## src/rtl/layer_seq_pkg.sv

```systemverilog
// Shared types and constants for the CNN layer sequencer.
package layer_seq_pkg;

  localparam int unsigned LAYER_IDX_W    = 3;
  localparam int unsigned LOAD_WORDS_DEF = 6144;

  // Load counter width for a given load size (at least 1 bit).
  function automatic int unsigned load_cnt_w(input int unsigned words);
    return (words > 1) ? $clog2(words) : 1;
  endfunction

  localparam int unsigned LOAD_CNT_W = load_cnt_w(LOAD_WORDS_DEF);

  localparam logic [2:0] ST_IDLE_ENC  = 3'd0;
  localparam logic [2:0] ST_LOAD_ENC  = 3'd1;
  localparam logic [2:0] ST_FLUSH_ENC = 3'd2;
  localparam logic [2:0] ST_RUN_ENC   = 3'd3;
  localparam logic [2:0] ST_SWAP_ENC  = 3'd4;
  localparam logic [2:0] ST_DONE_ENC  = 3'd5;
  localparam logic [2:0] ST_ERR_ENC   = 3'd6;

  typedef enum logic [2:0] {
    ST_IDLE  = ST_IDLE_ENC,
    ST_LOAD  = ST_LOAD_ENC,
    ST_FLUSH = ST_FLUSH_ENC,
    ST_RUN   = ST_RUN_ENC,
    ST_SWAP  = ST_SWAP_ENC,
    ST_DONE  = ST_DONE_ENC,
    ST_ERR   = ST_ERR_ENC
  } state_e;

endpackage

```

## src/rtl/layer_seq_ctrl_watchdog.sv

```systemverilog
// Per-layer RUN timeout counter; only present when LAYER_SEQ_WDOG_EN is defined.
`ifdef LAYER_SEQ_WDOG_EN
module seq_watchdog #(
  parameter int unsigned WDOG_CYCLES = 1000000
) (
  input  logic clk,
  input  logic rst,
  input  logic clr_i,
  input  logic run_i,
  output logic timeout_c_o
);

  localparam int unsigned CNT_W = $clog2(WDOG_CYCLES + 1);
  localparam logic [CNT_W-1:0] CNT_LAST = CNT_W'(WDOG_CYCLES - 1);

  logic [CNT_W-1:0] cnt_q;
  logic [CNT_W-1:0] cnt_d;

  // Count RUN cycles; restart from zero on every RUN entry.
  always_comb begin
    cnt_d = cnt_q;
    if (clr_i) begin
      cnt_d = '0;
    end else if (run_i) begin
      cnt_d = cnt_q + CNT_W'(1);
    end
  end

  // Counter register.
  always_ff @(posedge clk) begin
    if (rst) begin
      cnt_q <= '0;
    end else begin
      cnt_q <= cnt_d;
    end
  end

  assign timeout_c_o = run_i && (cnt_q == CNT_LAST);

endmodule
`endif

```

## src/rtl/layer_seq_ctrl.sv

```systemverilog
// CNN inference sequencer: host feature-map load, then each layer engine in
// turn with a ping-pong bank swap between layers. Define LAYER_SEQ_WDOG_EN
// to add a per-layer RUN timeout that forces the ERR state.
module layer_seq_ctrl
  import layer_seq_pkg::*;
#(
  parameter int unsigned NUM_LAYERS  = 3,
  parameter int unsigned LOAD_WORDS  = 6144,
  parameter int unsigned ADDR_W      = 32,
  parameter int unsigned DATA_W      = 16,
  parameter int unsigned WDOG_CYCLES = 1000000
) (
  input  logic                   clk,
  input  logic                   rst,
  input  logic                   start,
  input  logic                   host_we,
  input  logic [ADDR_W-1:0]      host_addr,
  input  logic [DATA_W-1:0]      host_din,
  output logic                   buf_we,
  output logic [ADDR_W-1:0]      buf_addr,
  output logic [DATA_W-1:0]      buf_din,
  output logic [NUM_LAYERS-1:0]  layer_en,
  input  logic [NUM_LAYERS-1:0]  layer_fin,
  output logic                   bank_sel,
  output logic [LAYER_IDX_W-1:0] cur_layer,
  output logic                   busy,
  output logic                   done,
  output logic                   err
);

  localparam int unsigned LCNT_W = load_cnt_w(LOAD_WORDS);
  localparam logic [LCNT_W-1:0] LOAD_LAST = LCNT_W'(LOAD_WORDS - 1);
  localparam logic [LAYER_IDX_W-1:0] LAST_LAYER = LAYER_IDX_W'(NUM_LAYERS - 1);

  state_e                 state_q, state_d;
  logic [LCNT_W-1:0]      load_cnt_q, load_cnt_d;
  logic                   bank_sel_q, bank_sel_d;
  logic [LAYER_IDX_W-1:0] cur_layer_q, cur_layer_d;
  logic [NUM_LAYERS-1:0]  layer_en_q, layer_en_d;
  logic                   buf_we_q, buf_we_d;
  logic [ADDR_W-1:0]      buf_addr_q, buf_addr_d;
  logic [DATA_W-1:0]      buf_din_q, buf_din_d;
  logic                   done_q, done_d;
  logic                   err_q, err_d;
  logic                   busy_q, busy_d;

  logic [NUM_LAYERS-1:0]  cur_mask_c;
  logic [NUM_LAYERS-1:0]  next_mask_c;
  logic [NUM_LAYERS-1:0]  exp_fin_c;
  logic                   fin_hit_c;
  logic                   fin_bad_c;
  logic                   wdog_timeout_c;

  // Which fin bit is legitimate this cycle; anything else is an error.
  always_comb begin
    cur_mask_c  = NUM_LAYERS'(1) << cur_layer_q;
    next_mask_c = NUM_LAYERS'(1) << (cur_layer_q + LAYER_IDX_W'(1));
    exp_fin_c   = (state_q == ST_RUN) ? cur_mask_c : '0;
    fin_hit_c   = |(layer_fin & exp_fin_c);
    fin_bad_c   = |(layer_fin & ~exp_fin_c);
  end

`ifdef LAYER_SEQ_WDOG_EN
  logic enter_run_c;
  assign enter_run_c = (state_d == ST_RUN) && (state_q != ST_RUN);

  seq_watchdog #(
    .WDOG_CYCLES (WDOG_CYCLES)
  ) u_wdog (
    .clk         (clk),
    .rst         (rst),
    .clr_i       (enter_run_c),
    .run_i       (state_q == ST_RUN),
    .timeout_c_o (wdog_timeout_c)
  );
`else
  logic unused_wdog;
  assign unused_wdog    = (WDOG_CYCLES == 0);
  assign wdog_timeout_c = 1'b0;
`endif

  // Next state and next registered outputs.
  always_comb begin
    state_d     = state_q;
    load_cnt_d  = load_cnt_q;
    bank_sel_d  = bank_sel_q;
    cur_layer_d = cur_layer_q;
    layer_en_d  = '0;
    buf_we_d    = 1'b0;
    buf_addr_d  = buf_addr_q;
    buf_din_d   = buf_din_q;
    done_d      = 1'b0;
    err_d       = err_q | fin_bad_c;
    busy_d      = 1'b0;

    unique case (state_q)
      ST_IDLE: begin
        if (start) begin
          state_d     = ST_LOAD;
          bank_sel_d  = 1'b0;
          cur_layer_d = '0;
          load_cnt_d  = '0;
        end
      end
      ST_LOAD: begin
        if (host_we) begin
          buf_we_d   = 1'b1;
          buf_addr_d = host_addr;
          buf_din_d  = host_din;
          load_cnt_d = load_cnt_q + LCNT_W'(1);
          if (load_cnt_q == LOAD_LAST) begin
            state_d = ST_FLUSH;
          end
        end
      end
      ST_FLUSH: begin
        state_d    = ST_RUN;
        layer_en_d = cur_mask_c;
      end
      ST_RUN: begin
        if (fin_hit_c) begin
          state_d    = ST_SWAP;
          bank_sel_d = ~bank_sel_q;
        end else if (wdog_timeout_c) begin
          state_d = ST_ERR;
          err_d   = 1'b1;
        end else begin
          layer_en_d = cur_mask_c;
        end
      end
      ST_SWAP: begin
        if (cur_layer_q == LAST_LAYER) begin
          state_d = ST_DONE;
          done_d  = 1'b1;
        end else begin
          state_d     = ST_RUN;
          cur_layer_d = cur_layer_q + LAYER_IDX_W'(1);
          layer_en_d  = next_mask_c;
        end
      end
      ST_DONE: begin
        state_d = ST_IDLE;
      end
      ST_ERR: begin
        if (start) begin
          state_d     = ST_LOAD;
          err_d       = fin_bad_c;
          bank_sel_d  = 1'b0;
          cur_layer_d = '0;
          load_cnt_d  = '0;
        end
      end
      default: begin
        state_d = ST_IDLE;
      end
    endcase

    busy_d = (state_d != ST_IDLE) && (state_d != ST_ERR);
  end

  // State and output registers.
  always_ff @(posedge clk) begin
    if (rst) begin
      state_q     <= ST_IDLE;
      load_cnt_q  <= '0;
      bank_sel_q  <= 1'b0;
      cur_layer_q <= '0;
      layer_en_q  <= '0;
      buf_we_q    <= 1'b0;
      buf_addr_q  <= '0;
      buf_din_q   <= '0;
      done_q      <= 1'b0;
      err_q       <= 1'b0;
      busy_q      <= 1'b0;
    end else begin
      state_q     <= state_d;
      load_cnt_q  <= load_cnt_d;
      bank_sel_q  <= bank_sel_d;
      cur_layer_q <= cur_layer_d;
      layer_en_q  <= layer_en_d;
      buf_we_q    <= buf_we_d;
      buf_addr_q  <= buf_addr_d;
      buf_din_q   <= buf_din_d;
      done_q      <= done_d;
      err_q       <= err_d;
      busy_q      <= busy_d;
    end
  end

  assign buf_we    = buf_we_q;
  assign buf_addr  = buf_addr_q;
  assign buf_din   = buf_din_q;
  assign layer_en  = layer_en_q;
  assign bank_sel  = bank_sel_q;
  assign cur_layer = cur_layer_q;
  assign busy      = busy_q;
  assign done      = done_q;
  assign err       = err_q;

endmodule

```

## config.mk

```make
export PLATFORM = ihp-sg13g2
export DESIGN_NAME = layer_seq_ctrl
export DESIGN_NICKNAME = d
export VERILOG_FILES = /design/src/rtl/layer_seq_pkg.sv /design/src/rtl/layer_seq_ctrl_watchdog.sv /design/src/rtl/layer_seq_ctrl.sv
export SDC_FILE = /design/constraint.sdc
export NUM_CORES = 1
export LEC_CHECK = 0
export BUFFER_PORTS_ARGS = -buffer_cell sg13g2_buf_2
export CAP_MARGIN = 20
export CORE_MARGIN = 20
export CORE_UTILIZATION = 57
export DETAILED_ROUTE_END_ITERATION = 10
export GPL_TIMING_DRIVEN = 0
export HOLD_SLACK_MARGIN = 0.02
export PLACE_DENSITY = 0.87
export SLEW_MARGIN = 15
export SYNTH_ARGS = -nofsm -noshare
export SYNTH_HDL_FRONTEND = slang
export SYNTH_SLANG_ARGS = --single-unit
```

## constraint.sdc

```tcl
create_clock -name clk -period 3.7 [get_ports clk]
set_clock_uncertainty 0.2 [all_clocks]
set_input_delay 1.11 -clock clk [delete_from_list [all_inputs] [get_ports clk]]
set_output_delay 1.11 -clock clk [all_outputs]
set_load 0.02 [all_outputs]
```

**After elaboration in Yosys (flattened, before gate mapping)**

Index checks and enable logic that the tools add are counted.
Widths: inputs -> output; s select.

- Output and inout port bits: 59
- Word-level logic and storage cells: 72
- Register bits: 75

- Reductions and logical operators: 15
- Shifts and indexed selects: 2
- Bitwise operators: 7
- Equal/unequal tests: 12
- $add $sub $neg: 2
- Multiplexer cells: 23

Operators with widths:

| cell | count |
|---|---|
| $mux 3 | 10 |
| $mux 13 | 2 |
| $pmux 13 s2 | 1 |
| $pmux 3 s5 | 1 |
| $add 13x1->13 const B | 1 |
| $eq 13x13->1 const B | 1 |
| $eq 3x2->1 const B | 3 |
| $pmux 3 s3 | 1 |
| $reduce_and 3->1 | 3 |
| $and 3x3->3 | 2 |
| $eq 3x3->1 const B | 2 |
| $mux 1 | 6 |
| $ne 2x2->1 const B | 3 |
| $pmux 3 s2 | 1 |
| $reduce_bool 2->1 | 3 |
| $reduce_or 2->1 | 3 |
| $reduce_or 3->1 | 2 |
| $shl 1x3->3 const A | 2 |
| $add 3x1->3 const B | 1 |
| $eq 3x1->1 const B | 1 |
| $logic_not 3->1 | 1 |
| $ne 3x3->1 const B | 1 |
| $not 1->1 | 3 |
| $not 3->3 | 1 |
| other kinds (6) | 6 |

**Longest topological paths before layout**

Gate-level depths: netlist of the first run.

- Depth in word-level cells: 8
- Gate-level depth with buffers: 7

**Worst setup path before layout of the first run**

OpenSTA, ideal clock, no wires.

- Path kind: input to register
- Start point: input port start
- End point: register load_cnt_q[10]
- Slack: 1.638 ns
- Cell stages on the path: 5
- Required time: 3.378 ns
- Setup time: 0.122 ns
- Data arrival time: 1.740 ns
- Buffers on the path: 1
- Cells stage by stage: nor2b_1 > a22oi_1 > buf_4 > nor4_2 > mux2_1

- Word-level cells in the longest chain between the ends: 2

Ends and longest elaborated chain:

| what | line | text |
|---|---|---|
| start, declared | layer_seq_ctrl.sv:15 | `input logic start,` |
| $ne 2x1->1 (no source line) | - |  |
| $reduce_and 3->1 (no source line) | - |  |
| end signal, assigned | layer_seq_ctrl.sv:177 | `load_cnt_q <= load_cnt_d;` |
| end, declared | layer_seq_ctrl.sv:36 | `logic [LCNT_W-1:0] load_cnt_q, load_cnt_d;` |

Every way passes these cells.
A chain may end at the register's enable or synchronous reset.

**Worst setup path after layout of the first run**

- Start point: input port host_we
- End point: register buf_addr_q[21] (netlist: buf_addr[21])

- Word-level cells in the longest chain between the ends: 1

Ends and longest elaborated chain:

| what | line | text |
|---|---|---|
| start, declared | layer_seq_ctrl.sv:16 | `input logic host_we,` |
| $reduce_and 2->1 (no source line) | - |  |
| end signal, assigned | layer_seq_ctrl.sv:182 | `buf_addr_q <= buf_addr_d;` |
| end, declared | layer_seq_ctrl.sv:41 | `logic [ADDR_W-1:0] buf_addr_q, buf_addr_d;` |

Every way passes these cells.

==> run_results.csv, run 1 <==
group,metric,value,unit
synth,synthCells,393,
clocking,clock-sinks,75,
status,status,"complete, but fails checks",
clocking,clock_path_buffers,2,
routing,drtIter0Drc,169,
critical_path,r2r-start,"state_q[0]",
critical_path,cp-start-kind,"input pin",
placed_design,place_congestion,0.578,
critical_path,crit_path_end_kind,"flop",
routing,wl_per_cell,23.1,um
global_route,grt_pass1_vias,3323,
final_layout,area_delta_synth_final,32.7,%
clocking,cts_hold_buffers,0,
floorplan,taps,0,
clocking,cts_resized,0,
routing,route.detailed.drc,0,
final_layout,nets,677,
sta,fin_tns_setup,0,ps
hold_path,min_from,"buf_addr[14]",
routing,viasPerCell,5.36,
critical_path,crit_type,"in2reg",
sta,tightest_slew,316,ps
sta,period_needed,2190,ps
sta,layout_setup_ws,1510,ps
routing,drtPass1Iterations,5,
sta,rsz0062_at_grt,"no",
clocking,htree_levels,4,
final_layout,layout-drive-gt1-share,24.2,%
clocking,post_cts.repair.setup_buffers,0,
floorplan,initial_utilization,60.1,%
clocking,clk_latency,330,ps
critical_path,reg2reg_slack,1870,ps
synth,syn_area_per_cell,16.7,um^2
routing,ant_nets,0,
clocking,numCtsBuffers,17,
synth,ys_seq_elements,75,
synth,ys.warnings.count,1,
floorplan,die_area,21700,um^2
hold_path,hold_depth,2,
sta,max-slew-margin-rel,87.4,%
sta,hold_viol_final,0,
power_and_ir_drop,vdd_drop_max,0.00209,V
critical_path,crit_fanout,8,
clocking,cts_root_buffer,"buf_4",
final_layout,postLayoutCellArea,8710,um^2
routing,via_count,3347,
critical_path,arrival,2190,ps
global_route,antenna_found_initial,0,
global_route,overflow,0,
sta,setup_viol,0,
placed_design,portBuffers,112,
hold_path,hold_path_end,"buf_addr[14]",
hold_path,holdCritPathClass,"reg2reg",
placed_design,placed_area,8290,um^2
sta,max_freq,457,MHz
final_layout,layout_commonest_cell,"buf_2",
status,violations,"fanout limit",
sta,drv_fanout,1,
clocking,path_clk_slew,30,ps
final_layout,n_antenna_cell,0,
critical_path,ff2ff_path_depth,10,
floorplan,core.rowCount,27,
sta,hold_ws,95.8,ps
sta,slew_violations,0,
synth,syn-cell-area,6560,um^2
synth,yosysUniqueCellTypes,32,
global_route,grt_start_max_net_pins,17,
global_route,grtUsageTotal,9.03,%
critical_path,crit_required,3700,ps
synth,yosysSeqAreaShare,56.0,%
floorplan,ioPinCount,114,
power_and_ir_drop,p_per_area,207,nW/um^2
placed_design,place_hpwl,11700,um
run,maxCapViolations,0,
sta,post-route-period-util,59.2,%
global_route,grt_pass1_wl,22000,um
clocking,tritoncts,"built",
placed_design,preCtsSetupSlack,1160,ps
critical_path,rr_endpoint,"buf_addr[21]",
final_layout,final_cell_mix,"119 x buf_2, 106 x nand2_1, 75 x dfrbpq_1, 75 x tiehi, 61 x a21oi_1",
floorplan,core_area,10900,um^2
routing,wl,14400,um
power_and_ir_drop,p_leak,0.189,uW
floorplan,dieHeight,147,um
floorplan,dieWidth,147,um
==> synthesized netlist by cell type (all sizes together) <==
cell | instances | share of area, %
a21o | 3 | 0.58
a21oi | 61 | 8.4
a22oi | 4 | 0.66
and2 | 9 | 1.2
and3 | 1 | 0.19
buf | 27 | 4.2
dfrbpq | 75 | 56
inv | 11 | 0.91
mux2 | 9 | 2.5
nand2 | 106 | 12
nand2b | 6 | 0.83
nand3 | 7 | 0.97
nand3b | 1 | 0.19
nand4 | 12 | 2.0
nor2 | 17 | 1.9
nor2b | 8 | 1.2
nor3 | 12 | 2.2
nor4 | 4 | 0.83
o21ai | 8 | 1.1
or2 | 2 | 0.28
or3 | 3 | 0.58
or4 | 1 | 0.22
tiehi | 1 | 0.11
xnor2 | 3 | 0.66
xor2 | 2 | 0.44
==> flip-flops by register name, summed over array words and instances, names as in the netlist <==
signal,flops
layer_en,3
buf_addr,32
done,1
buf_we,1
busy,1
load_cnt_q,13
buf_din,16
state_q,3
cur_layer,3
bank_sel,1
err,1
==> cells by family (layout without fill, tap and decap cells) <==
family,after synthesis,count (layout),share of synthesized area [%]
compound gates,76,76,10.8
xor+xnor,5,5,1.11
other cells,1,75,0.111
buf+inv,38,196,5.14
flops,75,75,56.0
mux,9,9,2.49
simple gates,189,189,24.4
==> worst max path at each step <==
stage | start | endpoint | slack, ps | depth (start not counted)
2_1_floorplan | start | load_cnt_q[10] | 1640 | 5
5_1_grt | host_we | buf_addr[26] | 1410 | 9
4_1_cts | host_we | buf_addr[21] | 1500 | 9
3_5_place_dp | host_we | buf_addr[21] | 1160 | 9
3_3_place_gp | start | load_cnt_q[10] | 1480 | 6
6_report | host_we | buf_addr[21] | 1510 | 9
==> stage by stage <==
stage | total power (uW) | util (%) | cells
detailed placement | 1270 | 75.9 | 603
floorplan | 1210 | - | 467
CTS | 1810 | 79.7 | 625
global route | 1860 | 79.7 | 625
finish | 1810 | 79.7 | 625
global placement | 1260 | 74.3 | 579
==> per-layer routing <==
metal,share of wire [%],wire [um],track usage [%],vias up
Metal3,42,6070,13.4,71
Metal4,2.3,331,0,0
Metal1,-,-,-,1766
Metal5,0,0,0,-
Metal2,56,8040,24.1,1510
==> worst max-delay path, stage by stage <==
cell and delay (ps):
buf_2 70, nor2b_1 200, nand2_1 160, buf_4 120, buf_1 140, buf_2 120
buf_1 140, nand2_1 70, a21oi_1 70
==> power by group <==
part | internal, uW | total, uW | switching [uW]
clock | 329 | 541 | 212
combinational | 50.9 | 130 | 78.8
sequential | 1130 | 1130 | 7.50
total | 1510 | 1810 | 298
==> final cells by class <==
class,count,area (um^2)
Clock buffer,17,392
Buffer,27,278
Sequential cell,75,3670
Multi-Input combinational cell,279,2540
Inverter,11,59.9
Tie cell,75,544
Fill cell,471,2220
Timing Repair Buffer,136,1190
Clock inverter,5,27.2
Note: power is estimated with default switching activity, not from simulation.
==> run 2: changes to the inputs <==
--- a/config.mk
+++ b/config.mk
@@ -8,11 +8,11 @@
 export BUFFER_PORTS_ARGS = -buffer_cell sg13g2_buf_2
 export CAP_MARGIN = 20
 export CORE_MARGIN = 20
-export CORE_UTILIZATION = 57
+export CORE_UTILIZATION = 48
 export DETAILED_ROUTE_END_ITERATION = 10
 export GPL_TIMING_DRIVEN = 0
 export HOLD_SLACK_MARGIN = 0.02
-export PLACE_DENSITY = 0.87
+export PLACE_DENSITY = 0.78
 export SLEW_MARGIN = 15
 export SYNTH_ARGS = -nofsm -noshare
 export SYNTH_HDL_FRONTEND = slang
==> constraint.sdc (replaced) <==
create_clock -name clk -period 1.85 [get_ports clk]
set_clock_uncertainty 0.2 [all_clocks]
set_input_delay 0.555 -clock clk [delete_from_list [all_inputs] [get_ports clk]]
set_output_delay 0.555 -clock clk [all_outputs]
set_load 0.02 [all_outputs]
==> run_results.csv, run 2 (same netlist as run 1, synthesis figures left out) <==
group,metric,value,unit
status,status,"complete, but fails checks",
status,violations,"fanout limit",
floorplan,die_area,24600,um^2
routing,drtIter0Drc,141,
clocking,numCtsBuffers,17,
run,maxCapViolations,0,
sta,slew_violations,0,
routing,wl_per_cell,22.8,um
sta,max-slew-margin-rel,88.8,%
floorplan,taps,0,
final_layout,layout-drive-gt1-share,24.8,%
placed_design,place_hpwl,11500,um
floorplan,dieHeight,157,um
critical_path,path_buf_inv,5,
final_layout,n_antenna_cell,0,
final_layout,final_cell_mix,"123 x buf_2, 105 x nand2_1, 75 x dfrbpq_1, 75 x tiehi, 61 x a21oi_1",
final_layout,largest_reg_flops,32,
floorplan,initial_utilization,49.6,%
global_route,overflow,0,
sta,rsz0062_at_grt,"no",
routing,ant_nets,0,
clocking,tritoncts,"built",
sta,hold_ws,95.6,ps
routing,via_count,3323,
final_layout,nets,680,
power_and_ir_drop,power,3620,uW
clocking,clk_latency,330,ps
floorplan,ioPinCount,114,
critical_path,cp_common_cell,"buf_1",
global_route,grtUsageTotal,7.92,%
routing,route.detailed.drc,0,
critical_path,crit_chain,"buf_8, buf_1, nor2b_2, buf_1, a22oi_1, buf_4, buf_1, nor4_2, mux2_1",
power_and_ir_drop,p_per_area,414,nW/um^2
clocking,cts_hold_buffers,0,
sta,period_needed,1750,ps
sta,hold_viol_final,0,
global_route,antenna_found_initial,0,
critical_path,crit_path_top_delay_cell,"dfrbpq_1",
clocking,cts_root_buffer,"buf_4",
hold_path,holdCritPathClass,"reg2reg",
sta,tightest_slew,281,ps
routing,drtPass1Iterations,4,
sta,post-route-period-util,94.4,%
critical_path,crit_required,1870,ps
final_layout,fin_util,66.1,%
global_route,grt_pass1_vias,3335,
power_and_ir_drop,p_leak,0.328,uW
placed_design,portBuffers,112,
sta,drv_fanout,1,
floorplan,core_area,13200,um^2
final_layout,area_delta_synth_final,33.2,%
critical_path,crit_fanout,8,
global_route,grt_pass1_wl,21800,um
critical_path,crit_family,"buffers and inverters",
floorplan,core.rowCount,30,
clocking,path_clk_slew,40,ps
floorplan,dieWidth,157,um
final_layout,layout_commonest_cell,"buf_2",
critical_path,cp_slowest_stage_delay,200,ps
critical_path,crit_path_end_kind,"flop",
routing,viasPerCell,5.29,
sta,setup_viol,0,
sta,max_freq,572,MHz
placed_design,place_congestion,0.478,
critical_path,arrival,1760,ps
critical_path,crit_type,"reg2reg",
power_and_ir_drop,vdd_drop_max,0.00714,V
clocking,htree_levels,4,
clocking,clock_path_buffers,2,
critical_path,cp-start-kind,"flop",
clocking,clock-sinks,75,
routing,wl,14300,um
global_route,grt_start_max_net_pins,17,
[run 2: cell count changes in the layout (fill, tap and decap cells not counted)]
cell,before,now
nand2_1,106,105
buf_1,37,36
nand2_2,0,1
buf_2,119,123
[run 2: worst paths after layout]
kind / from / to / slack (ps) / depth (start not counted)
max: state_q[0] / load_cnt_q[10] / 100 / 9
min: buf_addr[20] / buf_addr[20] / 100 / 2
max reg2reg: state_q[0] / load_cnt_q[10] / 100 / 9
min reg2reg: buf_addr[20] / buf_addr[20] / 100 / 2
[run 2: timing repair]
item,CTS,global route
hold endpoints to repair,0,0
pin swaps,0,0
endpoints found under the setup margin,13,16
resized for setup,1,4
setup buffers,0,3
[run 2: power by group]
| group | internal (uW) | switching, uW | total (uW) |
|---|---|---|---|
| Combinational | 104 | 157 | 261 |
| Clock | 659 | 432 | 1090 |
| Sequential | 2250 | 14.7 | 2270 |
| Total | 3020 | 604 | 3620 |
[run 2: metrics by stage]
stage | cell area (um^2) | setup WS, ps | instances | TNS [ps]
2_1_floorplan | 7100 | 343 | 467 | 0
6_report | 8740 | 103 | 628 | 0
4_1_cts | 8710 | 6.14 | 625 | 0
3_3_place_gp | 8110 | 168 | 579 | 0
3_5_place_dp | 8290 | -165 | 603 | -2510
5_1_grt | 8740 | 11.7 | 628 | 0
[run 2: layout make-up]
| type | instances | area, um^2 |
|---|---|---|
| Clock inverter | 5 | 27.2 |
| Inverter | 11 | 59.9 |
| Sequential cell | 75 | 3670 |
| Multi-Input combinational cell | 279 | 2550 |
| Fill cell | 659 | 4490 |
| Buffer | 27 | 278 |
| Timing Repair Buffer | 139 | 1220 |
| Clock buffer | 17 | 392 |
| Tie cell | 75 | 544 |
[run 2: per-layer routing]
metal   global-route usage [%]  wire [um]
Metal5                       0          4
Metal2                    20.2       7750
Metal3                    12.3       6280
Metal4                   0.113        273
[run 2: tightest hold or removal path, cell delays in order, from the launching register on]
cell      delay [ps]
dfrbpq_1         180
nand2_1           30
a21oi_1           50
==> run 3: changes to the inputs <==
--- a/config.mk
+++ b/config.mk
@@ -7,6 +7,7 @@
 export LEC_CHECK = 0
 export BUFFER_PORTS_ARGS = -buffer_cell sg13g2_buf_2
 export CAP_MARGIN = 20
+export CORE_ASPECT_RATIO = 1.25
 export CORE_MARGIN = 20
 export CORE_UTILIZATION = 48
 export DETAILED_ROUTE_END_ITERATION = 10
==> run_results.csv, run 3 (same netlist as run 1, synthesis figures left out) <==
group,metric,value,unit
sta,period_needed,1730,ps
sta,drv_fanout,1,
sta,slew_violations,0,
power_and_ir_drop,p_per_area,415,nW/um^2
floorplan,initial_utilization,50.5,%
clocking,cts_hold_buffers,0,
clocking,numCtsBuffers,17,
sta,hold_viol_final,0,
floorplan,taps,0,
sta,tightest_slew,299,ps
routing,viasPerCell,5.27,
run,maxCapViolations,0,
global_route,antenna_found_initial,0,
clocking,tritoncts,"built",
routing,drtIter0Drc,197,
clocking,path_clk_slew,30,ps
global_route,grt_pass1_wl,22800,um
sta,max_freq,577,MHz
final_layout,n_antenna_cell,0,
global_route,grt_pass1_vias,3382,
routing,drtPass1Iterations,4,
global_route,grtUsageTotal,8.33,%
global_route,overflow,0,
sta,setup_viol,0,
critical_path,crit_chain,"buf_8, buf_1, nor2b_2, buf_2, a22oi_1, buf_4, buf_1, nor3_2, mux2_1",
critical_path,cp_slowest_stage_delay,210,ps
final_layout,nets,678,
placed_design,place_hpwl,11800,um
power_and_ir_drop,vdd_drop_max,0.0131,V
routing,wl_metal4,300,um
hold_path,holdCritPathClass,"reg2reg",
critical_path,cp-start-kind,"flop",
clocking,htree_levels,4,
critical_path,arrival,1750,ps
floorplan,dieWidth,145,um
routing,wl,14600,um
placed_design,portBuffers,112,
critical_path,crit_path_end_kind,"flop",
sta,max-slew-margin-rel,88.1,%
hold_path,min_from,"buf_addr[11]",
final_layout,multi_input_area,2550,um^2
critical_path,cp_common_cell,"buf_1",
routing,wl_per_cell,23.3,um
critical_path,crit_fanout,8,
final_layout,largest_reg_flops,32,
global_route,grt_start_max_net_pins,17,
routing,via_count,3298,
status,violations,"fanout limit",
sta,fin_tns_setup,0,ps
clocking,cts_root_buffer,"buf_4",
final_layout,postLayoutCellArea,8720,um^2
routing,ant_nets,0,
critical_path,r2r-start,"state_q[0]",
power_and_ir_drop,p_leak,0.305,uW
clocking,clock_path_buffers,2,
final_layout,layout-drive-gt1-share,24.8,%
routing,wl_metal3,6100,um
final_layout,final_cell_mix,"122 x buf_2, 105 x nand2_1, 75 x dfrbpq_1, 75 x tiehi, 61 x a21oi_1",
final_layout,fillers,688,
critical_path,crit_path_top_delay_cell,"dfrbpq_1",
final_layout,layout_commonest_cell,"buf_2",
floorplan,dieHeight,171,um
sta,post-route-period-util,93.7,%
placed_design,placed_area,8290,um^2
final_layout,area_delta_synth_final,33.0,%
critical_path,crit_family,"buffers and inverters",
routing,route.detailed.drc,0,
critical_path,crit_start,"state_q[0]",
critical_path,path_buf_inv,5,
placed_design,place_congestion,0.617,
floorplan,core.rowCount,33,
sta,rsz0062_at_grt,"no",
final_layout,seq_area,3670,um^2
floorplan,die_area,24700,um^2
floorplan,ioPinCount,114,
routing,metal2_length,8190,um
critical_path,crit_type,"reg2reg",
critical_path,crit_required,1870,ps
clocking,clock-sinks,75,
routing,top_layer_used,"Metal5",
clocking,clk_latency,330,ps
status,status,"complete, but fails checks",
floorplan,core_area,13000,um^2
==> run 3: changes by cell type in the layout (fill, tap and decap cells not counted) <==
cell	before	now
buf_2	123	122
buf_1	36	35
==> run 3: path summary, 6_finish.rpt <==
path | to | slack, ps | cells past startpoint
max | load_cnt_q[11] | 120 | 9
min | buf_addr[11] | 100 | 2
max reg2reg | load_cnt_q[11] | 120 | 9
min reg2reg | buf_addr[11] | 100 | 2
==> run 3: layout make-up <==
class | instances | area share (%)
Sequential cell | 75 | 42.1
Clock buffer | 17 | 4.49
Multi-Input combinational cell | 279 | 29.2
Inverter | 11 | 0.686
Clock inverter | 5 | 0.312
Buffer | 27 | 3.18
Timing Repair Buffer | 137 | 13.8
Tie cell | 75 | 6.24
==> run 3: routing by layer <==
| metal | up-vias | track usage [%] |
|---|---|---|
| Metal1 | 1766 | - |
| Metal2 | 1455 | 22.6 |
| Metal3 | 75 | 12.2 |
| Metal4 | 2 | 0 |
| Metal5 | - | 0 |
==> run 3: stage by stage <==
| stage | hold WS (ps) | utilization, % | worst slack, ps | instances | power [uW] |
|---|---|---|---|---|---|
| 6_report | 97.4 | 67.1 | 117 | 626 | 3620 |
| 5_1_grt | 112 | 67.1 | 17.0 | 626 | 3730 |
| 4_1_cts | 98.5 | 67.1 | 6.12 | 626 | 3640 |
| 3_5_place_dp | 88.5 | 63.8 | -132 | 603 | 2550 |
| 3_3_place_gp | 85.1 | 62.4 | 173 | 579 | 2530 |
| 2_1_floorplan | 98.7 | - | 343 | 467 | 2430 |
==> run 3: where the power goes <==
group	total [uW]	internal [uW]	switching [uW]
clock	1090	660	431
combinational	262	103	159
sequential	2270	2250	15.4
==> run 3: repair_timing <==
action / 4_1_cts / 5_1_grt
setup buffers: 1 / 0
gates resized for setup: 0 / 3
endpoints found under the setup margin: 1 / 10
hold endpoints to repair: 0 / 0
==> run 3: worst register-to-register path, stage by stage (launching register included) <==
cell and delay (ps):
dfrbpq_1 210, buf_8 90, buf_1 150, nor2b_2 170, buf_2 130, a22oi_1 100
buf_4 110, buf_1 160, nor3_2 110, mux2_1 180
